`src/rtl/fir_tx_pkg.sv`:
```
// Shared types and sizing helpers for the filtered-sample serial transmitter.
package fir_tx_pkg;

  typedef enum logic {
    IDLE  = 1'b0,
    SHIFT = 1'b1
  } tx_state_e;

  localparam int DEF_OUT_W   = 16;
  localparam int DEF_BIT_DIV = 4;

  // Counter width able to hold 0..n-1, never narrower than one bit.
  function automatic int cnt_w(input int n);
    return (n <= 2) ? 1 : $clog2(n);
  endfunction

  localparam int DEF_BIT_CNT_W = cnt_w(DEF_OUT_W);
  localparam int DEF_PH_CNT_W  = cnt_w(DEF_BIT_DIV);

endpackage

```
`src/rtl/fir_tx_scaler.sv`:
```
// Arithmetic right shift and width reduction of one filter output sample.
// FIR_SAMPLE_TX_SATURATE_EN selects clamping instead of wrap-around truncation.
module fir_tx_scaler #(
  parameter int N     = 32,
  parameter int OUT_W = 16,
  parameter int SHIFT = 10
) (
  input  logic signed [N-1:0]     i_y,
  output logic        [OUT_W-1:0] o_word
);
  import fir_tx_pkg::*;

`ifdef FIR_SAMPLE_TX_SATURATE_EN
  logic signed [N-1:0] w_s;
  logic                w_ovf;

  assign w_s = i_y >>> SHIFT;
  // Value fits only when every bit above the output sign bit matches it.
  assign w_ovf  = !((&w_s[N-1:OUT_W-1]) || !(|w_s[N-1:OUT_W-1]));
  assign o_word = w_ovf ? {w_s[N-1], {(OUT_W-1){~w_s[N-1]}}} : w_s[OUT_W-1:0];
`else
  assign o_word = OUT_W'(i_y >>> SHIFT);
`endif

endmodule

```
`src/rtl/fir_sample_tx.sv`:
```
// Captures a filter sample on each clk_d rising edge and shifts it out MSB-first
// with bit clock and one-bit frame sync. Build option: FIR_SAMPLE_TX_SATURATE_EN.
//
// state | meaning
// IDLE  | waiting for a sample edge, outputs low
// SHIFT | frame in progress, OUT_W bits of BIT_DIV clk cycles each
module fir_sample_tx #(
  parameter int N       = 32,
  parameter int OUT_W   = 16,
  parameter int SHIFT   = 10,
  parameter int BIT_DIV = 4
) (
  input  logic                clk,
  input  logic                rst,
  input  logic                ena,
  input  logic                clk_d,
  input  logic signed [N-1:0] y_in,
  input  logic                ovr_clr,
  output logic                sck,
  output logic                ws,
  output logic                sd,
  output logic                busy,
  output logic                overrun
);
  import fir_tx_pkg::*;

  localparam int BC_W = cnt_w(OUT_W);
  localparam int PH_W = cnt_w(BIT_DIV);
  localparam logic [BC_W-1:0] BIT_FIRST = BC_W'(OUT_W - 1);
  localparam logic [PH_W-1:0] PH_LAST   = PH_W'(BIT_DIV - 1);
  localparam logic [PH_W-1:0] PH_HALF   = PH_W'(BIT_DIV / 2);

  tx_state_e        r_state;
  logic             r_clk_d_q;
  logic [OUT_W-1:0] r_sr;
  logic [BC_W-1:0]  r_bit;
  logic [PH_W-1:0]  r_phase;
  logic             r_sck, r_ws, r_sd, r_busy, r_overrun;

  logic [OUT_W-1:0] w_scaled;
  logic [PH_W-1:0]  w_ph_next;
  logic             w_edge, w_last, w_load, w_drop;

  fir_tx_scaler #(.N(N), .OUT_W(OUT_W), .SHIFT(SHIFT)) u_scaler (
    .i_y    (y_in),
    .o_word (w_scaled)
  );

  assign w_edge    = clk_d & ~r_clk_d_q & ena;
  assign w_last    = (r_state == fir_tx_pkg::SHIFT) && (r_bit == '0) && (r_phase == PH_LAST);
  assign w_load    = w_edge && ((r_state == fir_tx_pkg::IDLE) || w_last);
  assign w_drop    = w_edge && (r_state == fir_tx_pkg::SHIFT) && !w_last;
  assign w_ph_next = r_phase + PH_W'(1);

  // Outputs are registered alongside the state so they change cleanly on clk.
  always_ff @(posedge clk) begin
    if (rst) begin
      r_state   <= fir_tx_pkg::IDLE;
      r_clk_d_q <= 1'b0;
      r_sr      <= '0;
      r_bit     <= '0;
      r_phase   <= '0;
      r_sck     <= 1'b0;
      r_ws      <= 1'b0;
      r_sd      <= 1'b0;
      r_busy    <= 1'b0;
      r_overrun <= 1'b0;
    end else begin
      r_clk_d_q <= clk_d;

      if (w_drop)       r_overrun <= 1'b1;
      else if (ovr_clr) r_overrun <= 1'b0;

      if (w_load) begin
        r_state <= fir_tx_pkg::SHIFT;
        r_sr    <= w_scaled;
        r_bit   <= BIT_FIRST;
        r_phase <= '0;
        r_busy  <= 1'b1;
        r_ws    <= 1'b1;
        r_sd    <= w_scaled[OUT_W-1];
        r_sck   <= 1'b0;
      end else if (r_state == fir_tx_pkg::SHIFT) begin
        if (w_last) begin
          r_state <= fir_tx_pkg::IDLE;
          r_phase <= '0;
          r_busy  <= 1'b0;
          r_ws    <= 1'b0;
          r_sd    <= 1'b0;
          r_sck   <= 1'b0;
        end else if (r_phase == PH_LAST) begin
          r_phase <= '0;
          r_sr    <= {r_sr[OUT_W-2:0], 1'b0};
          r_bit   <= r_bit - BC_W'(1);
          r_sd    <= r_sr[OUT_W-2];
          r_ws    <= 1'b0;
          r_sck   <= 1'b0;
        end else begin
          r_phase <= w_ph_next;
          r_sck   <= (w_ph_next >= PH_HALF);
        end
      end
    end
  end

  assign sck     = r_sck;
  assign ws      = r_ws;
  assign sd      = r_sd;
  assign busy    = r_busy;
  assign overrun = r_overrun;

endmodule

```
`config.mk`:
```
export PLATFORM = ihp-sg13g2
export DESIGN_NAME = fir_sample_tx
export DESIGN_NICKNAME = d
export VERILOG_FILES = /design/src/rtl/fir_tx_pkg.sv /design/src/rtl/fir_tx_scaler.sv /design/src/rtl/fir_sample_tx.sv
export SDC_FILE = /design/constraint.sdc
export NUM_CORES = 1
export LEC_CHECK = 0
export ABC_AREA = 1
export BUFFER_PORTS_ARGS = -buffer_cell sg13g2_buf_2
export CORE_MARGIN = 30
export CORE_UTILIZATION = 25
export CTS_CLUSTER_DIAMETER = 30
export DETAILED_ROUTE_END_ITERATION = 8
export PLACE_DENSITY = 0.4
export REMOVE_ABC_BUFFERS = 1
export SETUP_SLACK_MARGIN = 0.4
export SKIP_LAST_GASP = 1
export SLEW_MARGIN = 20
export SYNTH_ARGS = -nofsm -noshare
export SYNTH_HDL_FRONTEND = slang
export SYNTH_SLANG_ARGS = --single-unit
```
`constraint.sdc`:
```
create_clock -name clk -period 1.8 [get_ports clk]
set_input_delay 0 -clock clk [delete_from_list [all_inputs] [get_ports clk]]
set_output_delay 0 -clock clk [all_outputs]
set_load 0.02 [all_outputs]
```
`ihp-sg13g2_excerpts/config.mk`:
```
# Excerpt of ihp-sg13g2/config.mk
# A value set with ?= is a default, which the design's own settings replace.
export DONT_USE_CELLS += \
sg13g2_lgcp_1 \
sg13g2_sighold \
sg13g2_slgcp_1 \
sg13g2_dfrbp_2
export MIN_ROUTING_LAYER    ?= Metal2
export MAX_ROUTING_LAYER    ?= Metal5
```
`ihp-sg13g2_excerpts/tech.lef`:
```
# Excerpt of ihp-sg13g2/lef/sg13g2_tech.lef
LAYER Metal2
  TYPE ROUTING ;
  DIRECTION VERTICAL ;
  PITCH 0.48 ;
  WIDTH 0.20 ;
END Metal2
LAYER Metal3
  TYPE ROUTING ;
  DIRECTION HORIZONTAL ;
  PITCH 0.42 ;
  WIDTH 0.20 ;
END Metal3
LAYER Metal4
  TYPE ROUTING ;
  DIRECTION VERTICAL ;
  PITCH 0.48 ;
  WIDTH 0.20 ;
END Metal4
LAYER Metal5
  TYPE ROUTING ;
  DIRECTION HORIZONTAL ;
  PITCH 0.42 ;
  WIDTH 0.20 ;
END Metal5
# Excerpt of ihp-sg13g2/lef/sg13g2_stdcell.lef
SITE CoreSite
  CLASS CORE ;
  SIZE 0.48 BY 3.78 ;
END CoreSite
```
`ihp-sg13g2_excerpts/setRC.tcl`:
```
# Excerpt of ihp-sg13g2/setRC.tcl
# Resistance in kohm and capacitance in pF, per um of wire. Final timing uses extracted values instead.
set_layer_rc -layer Metal2 -resistance 2.53519E-03 -capacitance 1.69121E-04
set_layer_rc -layer Metal3 -resistance 1.54329E-03 -capacitance 1.82832E-04
set_layer_rc -layer Metal4 -resistance 6.31424E-04 -capacitance 1.66454E-04
set_layer_rc -layer Metal5 -resistance 6.84051E-04 -capacitance 8.57431E-05
set_wire_rc -signal -resistance 2.07259E-03 -capacitance 1.73072E-04
set_wire_rc -clock -resistance 2.48603E-03 -capacitance 1.44812E-04
```
`ihp-sg13g2_excerpts/cells.lib`:
```
/* Parts of the Liberty data used for synthesis and timing (excerpt, values as in the source).
   Cells: for some kinds of gate, the type with the most instances after synthesis. It also covers
   part of the worst setup path after synthesis. Delay tables are given for some arcs of that path.
   Everything else is left out. */
/* ihp-sg13g2/lib/sg13g2_stdcell_typ_1p20V_25C.lib */
library (sg13g2_stdcell_typ_1p20V_25C) {
  delay_model : table_lookup;
  capacitive_load_unit (1,pf);
  leakage_power_unit : "1pW";
  time_unit : "1ns";
  voltage_unit : "1V";
  nom_temperature : 25;
  nom_voltage : 1.2;
  operating_conditions (sg13g2_stdcell_typ_1p20V_25C) {
    process : 1;
    temperature : 25;
    voltage : 1.2;
  }
  lu_table_template (TIMING_DELAY_7x7ds1) {
    variable_1 : input_net_transition;
    variable_2 : total_output_net_capacitance;
  }
  cell (sg13g2_a21oi_1) {
    area : 9.072;
    cell_leakage_power : 114.477;
    pin (Y) {
      direction : "output";
      function : "!((A1*A2)+B1)";
    }
    pin (A1) {
      direction : "input";
      capacitance : 0.00301392;
      rise_capacitance : 0.00298592;
      fall_capacitance : 0.00304192;
    }
    pin (A2) {
      direction : "input";
      capacitance : 0.00304949;
      rise_capacitance : 0.00309582;
      fall_capacitance : 0.00300316;
    }
    pin (B1) {
      direction : "input";
      capacitance : 0.00287829;
      rise_capacitance : 0.0029488;
      fall_capacitance : 0.00280779;
    }
  }
  cell (sg13g2_buf_8) {
    area : 23.5872;
    pin (X) {
      direction : "output";
      function : "A";
      timing () {
        related_pin : "A";
        timing_sense : positive_unate;
        timing_type : combinational;
        cell_fall (TIMING_DELAY_7x7ds1) {
          index_1 ("0.0186, 0.0966, 0.174, 0.3294, 0.6408, 1.263, 2.5074");
          index_2 ("0.001, 0.1872, 0.312, 0.5184, 0.864, 1.44, 2.4");
          values ( \
            "0.0630408, 0.128584, 0.164302, 0.222447, 0.319423, 0.480942, 0.749679", \
            "0.100198, 0.166951, 0.202729, 0.260967, 0.357986, 0.519298, 0.787991", \
            "0.124937, 0.193854, 0.229647, 0.287936, 0.384826, 0.546217, 0.814808", \
            "0.160674, 0.234479, 0.270332, 0.328381, 0.425315, 0.58644, 0.855168", \
            "0.209615, 0.292884, 0.329405, 0.386781, 0.483137, 0.643491, 0.912004", \
            "0.270826, 0.368124, 0.405768, 0.465241, 0.5607, 0.720198, 0.98756", \
            "0.347584, 0.465706, 0.509064, 0.569767, 0.666411, 0.82741, 1.09411" \
          );
        }
      }
    }
    pin (A) {
      direction : "input";
      capacitance : 0.00856578;
      rise_capacitance : 0.00870885;
      fall_capacitance : 0.00842272;
    }
  }
  cell (sg13g2_dfrbpq_1) {
    area : 48.9888;
    cell_leakage_power : 510.516;
    pin (Q) {
      direction : "output";
      function : "IQ";
    }
    pin (CLK) {
      direction : "input";
      capacitance : 0.00276968;
      rise_capacitance : 0.00296935;
      fall_capacitance : 0.00253673;
    }
    pin (D) {
      direction : "input";
      capacitance : 0.00141962;
      rise_capacitance : 0.00140953;
      fall_capacitance : 0.00142972;
    }
    pin (RESET_B) {
      direction : "input";
      capacitance : 0.00508666;
      rise_capacitance : 0.00509659;
      fall_capacitance : 0.00507838;
    }
    ff (IQ,IQN) {
      clear : "RESET_B'";
      clocked_on : "CLK";
      next_state : "D";
    }
  }
  cell (sg13g2_inv_1) {
    area : 5.4432;
    cell_leakage_power : 63.0032;
    pin (Y) {
      direction : "output";
      function : "!(A)";
    }
    pin (A) {
      direction : "input";
      capacitance : 0.00286745;
      rise_capacitance : 0.0029192;
      fall_capacitance : 0.00281571;
    }
  }
  cell (sg13g2_nand2_1) {
    area : 7.2576;
    cell_leakage_power : 81.2456;
    pin (Y) {
      direction : "output";
      function : "!(A*B)";
    }
    pin (A) {
      direction : "input";
      capacitance : 0.00288593;
      rise_capacitance : 0.00292764;
      fall_capacitance : 0.00284422;
    }
    pin (B) {
      direction : "input";
      capacitance : 0.00297812;
      rise_capacitance : 0.00309603;
      fall_capacitance : 0.0028602;
    }
  }
  cell (sg13g2_nand2_2) {
    area : 10.8864;
    pin (Y) {
      direction : "output";
      function : "!(A*B)";
      timing () {
        related_pin : "B";
        timing_sense : negative_unate;
        timing_type : combinational;
        cell_fall (TIMING_DELAY_7x7ds1) {
          index_1 ("0.0186, 0.0966, 0.174, 0.3294, 0.6408, 1.263, 2.5074");
          index_2 ("0.001, 0.0468, 0.078, 0.1296, 0.216, 0.36, 0.6");
          values ( \
            "0.0335398, 0.133185, 0.199677, 0.309473, 0.493418, 0.799786, 1.31017", \
            "0.0573555, 0.170153, 0.237361, 0.347459, 0.53152, 0.838136, 1.34871", \
            "0.0707263, 0.201703, 0.271956, 0.383336, 0.567648, 0.874229, 1.38559", \
            "0.0874377, 0.253501, 0.332187, 0.450887, 0.638709, 0.946017, 1.45676", \
            "0.109149, 0.33448, 0.431088, 0.567201, 0.771483, 1.08904, 1.60204", \
            "0.141235, 0.454795, 0.580609, 0.752435, 0.993675, 1.34648, 1.8855", \
            "0.190172, 0.620193, 0.797667, 1.02807, 1.33693, 1.76615, 2.37824" \
          );
        }
      }
    }
    pin (A) {
      direction : "input";
      capacitance : 0.00559162;
      rise_capacitance : 0.00568422;
      fall_capacitance : 0.00549903;
    }
    pin (B) {
      direction : "input";
      capacitance : 0.00571313;
      rise_capacitance : 0.00595231;
      fall_capacitance : 0.00547395;
    }
  }
  cell (sg13g2_nor2_1) {
    area : 7.2576;
    cell_leakage_power : 82.9235;
    pin (Y) {
      direction : "output";
      function : "!(A+B)";
    }
    pin (A) {
      direction : "input";
      capacitance : 0.00304068;
      rise_capacitance : 0.00301218;
      fall_capacitance : 0.00306918;
    }
    pin (B) {
      direction : "input";
      capacitance : 0.00291906;
      rise_capacitance : 0.00299277;
      fall_capacitance : 0.00284534;
    }
  }
  cell (sg13g2_nor2b_2) {
    area : 12.7008;
    pin (Y) {
      direction : "output";
      function : "!(A+!B_N)";
      timing () {
        related_pin : "A";
        timing_sense : negative_unate;
        timing_type : combinational;
        cell_rise (TIMING_DELAY_7x7ds1) {
          index_1 ("0.0186, 0.0966, 0.174, 0.3294, 0.6408, 1.263, 2.5074");
          index_2 ("0.001, 0.0468, 0.078, 0.1296, 0.216, 0.36, 0.6");
          values ( \
            "0.0307219, 0.166918, 0.257092, 0.405377, 0.653767, 1.06762, 1.75655", \
            "0.0513053, 0.202243, 0.292557, 0.441398, 0.690123, 1.10406, 1.79484", \
            "0.0617032, 0.235822, 0.327424, 0.476224, 0.724669, 1.13937, 1.82792", \
            "0.0761514, 0.293664, 0.394833, 0.548381, 0.797729, 1.21153, 1.90119", \
            "0.0947806, 0.380969, 0.505954, 0.681406, 0.944173, 1.36145, 2.05083", \
            "0.118572, 0.500238, 0.662401, 0.883606, 1.19224, 1.64553, 2.34493", \
            "0.148311, 0.654464, 0.874507, 1.16672, 1.56439, 2.11179, 2.89584" \
          );
        }
      }
    }
    pin (A) {
      direction : "input";
      capacitance : 0.00567165;
      rise_capacitance : 0.00582798;
      fall_capacitance : 0.00551533;
    }
    pin (B_N) {
      direction : "input";
      capacitance : 0.00268047;
      rise_capacitance : 0.00272502;
      fall_capacitance : 0.00263592;
    }
  }
}
```
Word-level counts from Yosys, hierarchy flattened
Cells that the tools add are included.
{ "totals": {"inputBits": 37, "elab_cells": 64, "out_inout_bits": 5, "reg_bits": 28} }
{ "classes": {"n_lt_le_gt_ge": 1, "n_bitwise": 4, "muxes": 28, "eq_ne": 2, "reduce_logical": 17, "add_sub_neg": 2} }
{ "ops": {"columns": ["op", "n"], "rows": [
  ["15-bit two-way mux", 4],
  ["1-bit two-way mux", 18],
  ["4-bit two-way mux", 4],
  ["2-bit nonzero test", 4],
  ["1-bit logical AND", 5],
  ["4-bit zero test", 1],
  ["2-bit two-way mux", 2],
  ["2-bit AND reduction", 2],
  ["4-bit by 1-bit subtractor with 4-bit output (second input constant)", 1],
  ["3-bit AND reduction", 1],
  ["3-bit nonzero test", 1],
  ["2-bit by 1-bit adder with 2-bit output (second input constant)", 1],
  ["1-bit bitwise AND", 2],
  ["2-bit equality test (second input constant)", 1],
  ["2-bit greater-or-equal comparator (second input constant)", 1],
  ["2-bit by 1-bit inequality test with 1-bit output (second input constant)", 1],
  ["1-bit inverter", 2],
  ["2-bit OR reduction", 1],
  ["1-bit zero test", 1],
  ["1-bit logical OR", 1]
]} }

Longest topological paths before layout
{ "logic_depth": {"ltp_word": 7, "ltp_mapped": 11, "ltp_nobuf": 10} }

Cells and area by module
Synthesis repeated with hierarchy kept, for this count alone.
{ "unflattened": {"hier_cells": 227, "hier_area_um2": 3070.0} }
{ "modules_own_cells": {"columns": ["mod", "seq_area_each_um2", "n_inst", "area_per_inst_um2", "cells_per_inst"], "rows": [
  ["fir_sample_tx", 1322.7, 1, 2953.8, 211],
  ["fir_tx_scaler", 0.0, 1, 116.1, 16]
]} }

Worst setup path before layout
OpenSTA, ideal clock, no wires.
{ "synth_path": {"path_kind": "register -> register", "startpoint": "register r_phase[1]", "endpoint": "register r_sr[10]", "synth_period_minus_slack_ns": 1.126, "setup_slack_ns": 0.674, "stages_incl_launch_ff": 10, "arrival_ns": 1.008, "setup_ns": 0.118, "path_buffers": 1, "cell_sequence": "dfrbpq_1 nor2b_2 nand3_1 nand2_2 nand2_2 buf_8 nand2_2 nand2_2 nor2b_2 nor2_2"} }
{ "synth_between": {"elab_chain_len": 6} }
{ "synth_lines": {"columns": ["item", "line_no", "rtl"], "rows": [
  ["start, declared", "fir_sample_tx.sv:37", "logic [PH_W-1:0] r_phase;"],
  ["start signal, assigned", "fir_sample_tx.sv:99", "r_phase <= w_ph_next;"],
  ["2-bit equality test (*)", "fir_sample_tx.sv:50, fir_sample_tx.sv:91", null],
  ["1-bit logical AND", "fir_sample_tx.sv:50", "assign w_last = (r_state == fir_tx_pkg::SHIFT) && (r_bit == '0) && (r_phase == PH_LAST);"],
  ["1-bit logical OR", "fir_sample_tx.sv:51", "assign w_load = w_edge && ((r_state == fir_tx_pkg::IDLE) || w_last);"],
  ["1-bit logical AND", "fir_sample_tx.sv:51", null],
  ["2-bit by 1-bit inequality test with 1-bit output (no line) or 2-bit nonzero test (tied branches)", null, null],
  ["3-bit AND reduction (no line)", null, null],
  ["end signal, assigned", "fir_sample_tx.sv:76", "r_sr <= w_scaled;"],
  ["end signal, assigned", "fir_sample_tx.sv:93", "r_sr <= {r_sr[OUT_W-2:0], 1'b0};"],
  ["end, declared", "fir_sample_tx.sv:35", "logic [OUT_W-1:0] r_sr;"]
]} }
Every way passes the cells marked *; elsewhere a longest branch is shown, timed or not.
A chain may end at the register's enable or synchronous reset.

Final worst setup path
{ "layout_path": {"startpoint": "register r_phase[0]", "endpoint": "register r_sr[3]"} }
The elaborated chain is that of the path after synthesis.

Use of the excerpt's cells after synthesis
{ "synth_cells_by_type": {"columns": ["cell", "n", "total_area_um2"], "rows": [
  ["nand2_1", 67, 486.3],
  ["dfrbpq_1", 27, 1322.7],
  ["inv_1", 25, 136.1],
  ["nand2_2", 24, 261.3],
  ["nor2_1", 14, 101.6],
  ["a21oi_1", 12, 108.9],
  ["nor2b_2", 7, 88.9],
  ["buf_8", 2, 47.2],
  ["types not in the excerpt (16)", 36, 415.5],
  ["all cells", 214, 2968.4]
]} }

Worst setup path after synthesis, arc by arc
OpenSTA, ideal clock, no wires.
{ "synth_launch": {"path_kind": "register -> register", "launch_clk_at_ns": 0.0000} }
{ "synth_arcs": {"columns": ["cell", "pins", "edges", "in_slew_ns", "load_cap_pF", "cell_delay_ns"], "rows": [
  ["dfrbpq_1", "CLK -> Q", "rise -> rise", 0.0000, 0.0287, 0.2270],
  ["nor2b_2", "B_N -> Y", "rise -> rise", 0.1242, 0.0090, 0.1494],
  ["nand3_1", "B -> Y", "rise -> fall", 0.0592, 0.0083, 0.1126],
  ["nand2_2", "A -> Y", "fall -> rise", 0.1019, 0.0121, 0.0620],
  ["nand2_2", "A -> Y", "rise -> fall", 0.0499, 0.0532, 0.1589],
  ["buf_8", "A -> X", "fall -> fall", 0.1734, 0.0501, 0.1429],
  ["nand2_2", "A -> Y", "fall -> rise", 0.0397, 0.0060, 0.0333],
  ["nand2_2", "B -> Y", "rise -> fall", 0.0286, 0.0055, 0.0466],
  ["nor2b_2", "A -> Y", "fall -> rise", 0.0331, 0.0058, 0.0490],
  ["nor2_2", "B -> Y", "rise -> fall", 0.0443, 0.0014, 0.0266]
]} }
{ "synth_path_end": {"arrival_ns": 1.0084, "required_ns": 1.6822, "setup_slack_ns": 0.6739} }

==> out/metrics.cfg <==
[worst_setup_path]
reg2regPathDepth=10
critPathLaunchType=flip-flop
worstSetupEndpointType=flip-flop
arrival_ns=1.34
crit_path_frequent_cell=nand2_2
worst_path_dominant_cell_family=simple AND/OR/NAND/NOR gates
cpPeakStageDelay_ns=0.23
crit_fanout=6
worstPathRequired_ns=1.89
criticalPathCategory=reg2reg
r2r-start=r_phase[0]
r2r_setup_slack_ns=0.55
cpMaxStageDelayCell=dfrbpq_1
cp_cell_sequence=nand2_2 > nor2b_2 > nand3_1 > nand2_2 > nand2_2 > buf_1 > nand2_1 > nand2_1 > nor2b_1 > nor2_1
crit_buf_inv=1
r2r-end=r_sr[3]

[pwr]
vdd_drop_max_mv=5.57
p_comb_frac=0.151
seq_power_share=0.669
pwr-share-clk=0.180
internal-power_mw=1.07
p_per_area_mw_per_mm2=376
p_leak_nw=501
netSwitchingPower_mw=0.266
p_sw_frac=0.199

[sta]
setup_tns_ns=0
slew_headroom=0.926
slew_viol_final=0
period_share=0.695
skew_ns=0.00310
drv_fanout=0
final-hold-violation-count=0
finalCriticalPeriod_ns=1.25
timing.hold.ws_ns=0.0424
setup_viol_count_final=0
rsz0062_at_grt=false
clock.fmax_mhz=799
tightest_slew_ns=0.185

[floorplanning]
die_y_um=169
die_area_sq_mm=0.0285
fp.coreArea_sq_mm=0.0115
die_w_um=169
placementRows=28
io_pins=42
start_util=0.259
tap-cell-count=0

[routing]
routed_wirelength_mm=5.48
vias_per_cell=4.56
avgRoutedWirePerCell_um=19.2
antenna_left=0
dr.pass1.iters=4
drt_iter0_drc=39
via_count=1300
drc=0

[run]
cap_violations=0

[clocking]
numCtsBuffers=5
root_buffer=buf_4
insertion_delay_ns=0.20
h-tree-depth=2
cts_tree=done
clk_pin_slew_ns=0.05
clock-sinks=27
clk_path_buf_depth=2

[layout]
nets=323
mostFrequentLayoutCell=nand2_1
areaGrowthSynthToFinish_pct=19.4
drive_gt1_frac=0.263
final_cell_mix=nand2_1, buf_2, tiehi, inv_1, dfrbpq_1
num_antenna_cells=0
fillCellCount=821

[global_route]
grt_util_metal4=0
grt.busiest_layer=Metal2
grt_max_degree=9
first_global_vias=1430
overflow=0
grt_use_metal3=0.0516
grt_antenna_before_repair=0
grt_usage=0.0277
metal2_usage=0.0599
grt_pass1_wl_mm=8.88

[status]
outcome=completed

[logic_synthesis]
ys_warn_count=1
ys_types=24
synth_cells=214
avgSynthCellArea_sq_um=13.9
ys_seq_area_frac=0.446
syn-cell-area_sq_mm=0.00297
ys_ff_latch=27
yosys.area.top_type_share=0.446
yosysTopAreaCell=dfrbpq_1
synthTopCellsByArea=dfrbpq_1, nand2_1, nand2_2

[placed_design]
hpwlAfterDp_mm=4.35
routabilityCongestion=0.497
io_buffer_count=25

[worst_hold_path]
min_path_type=in2reg
whs_endpoint=r_sr[9]
min_from=y_in[19]
whs_path_depth=4

[cell type report]
cell class | instances | area, sq um | share of cell area
clock buffers | 5 | 72.6 | 0.0205
clock inverters | 1 | 5.44 | 0.00154
inverters | 26 | 154 | 0.0435
multi-input cells | 154 | 1370 | 0.386
flip-flops and latches | 27 | 1320 | 0.374
tie cells | 27 | 196 | 0.0553
repair buffers | 45 | 423 | 0.119
[registers in the layout (all words and copies together), names as in the netlist]
signal     cells
busy           1
overrun        1
r_bit          4
r_clk_d_q      1
r_phase        2
r_sr          15
r_state        1
sd             1
ws             1
[timing repair]
item	CTS	global route
gates resized for setup	0	4
hold buffers	5	0
endpoints found under the setup margin	0	14
setup buffers	0	1
hold endpoints to repair	9	0
[logic make-up after synthesis]
logic type | Yosys count | synth area share
other | 1 | 0.00244
and+or+nand+nor | 137 | 0.403
AOI/OAI and AO/OA | 14 | 0.0428
xor gates and xnor gates | 3 | 0.0147
DFF | 27 | 0.446
buffers and inverters | 32 | 0.0911
[power by group through the flow]
stage                     logic, mW  registers [mW]  clock network [mW]
after detailed placement      0.198           0.903                   0
after global placement        0.198           0.903                   0
after CTS                     0.205           0.890               0.260
after global routing          0.231           0.894               0.276
after floorplan               0.138           0.901                   0
final                         0.201           0.891               0.240
[cells in the mapped netlist]
cell type / n
nand2b_1: 1
nand3b_1: 1
tiehi: 1
nor2_2: 7
inv_1: 25
nand2_2: 24
and2_1: 1
nor3_1: 1
xnor2_1: 3
buf_16: 1
nand2_1: 67
nand3_1: 3
o21ai_1: 2
inv_8: 1
buf_1: 2
nor4_1: 1
nor2b_1: 8
buf_8: 2
a21oi_1: 12
nor3_2: 2
nor2b_2: 7
nor2_1: 14
buf_2: 1
dfrbpq_1: 27
[tightest hold or removal path, stage by stage]
cell and delay, ns:
buf_2 0.06, nand2_2 0.03, nor2b_2 0.10, nor2_2 0.03
[through the flow]
stage               worst slack, ns  cell area [sq um]  total power [mW]   util  instances
global placement              0.463               3370              1.10  0.293        273
CTS                           0.436               3530              1.36  0.307        284
detailed placement            0.460               3370              1.10  0.293        273
global route                  0.410               3540              1.40  0.309        285
floorplan                     0.615               3040              1.04      -        234
finish                        0.548               3540              1.33  0.309        285
[worst max path at each step]
stage / from / endpoint / slack (ns) / cells after the start
final: r_phase[0] / r_sr[3] / 0.55 / 10
after global placement: r_state / r_sr[1] / 0.46 / 10
after floorplan: r_phase[1] / r_sr[12] / 0.61 / 8
after detailed placement: r_state / r_sr[1] / 0.46 / 10
after global routing: r_phase[0] / r_sr[2] / 0.41 / 10
after CTS: r_state / r_sr[1] / 0.44 / 10
[metal layers]
layer / share of wire / routed length (um)
Metal2: 0.49 / 2680
Metal3: 0.51 / 2800
Metal4: 0 / 0
Metal5: 0 / 0
Note: power is estimated with default switching activity, not from simulation.
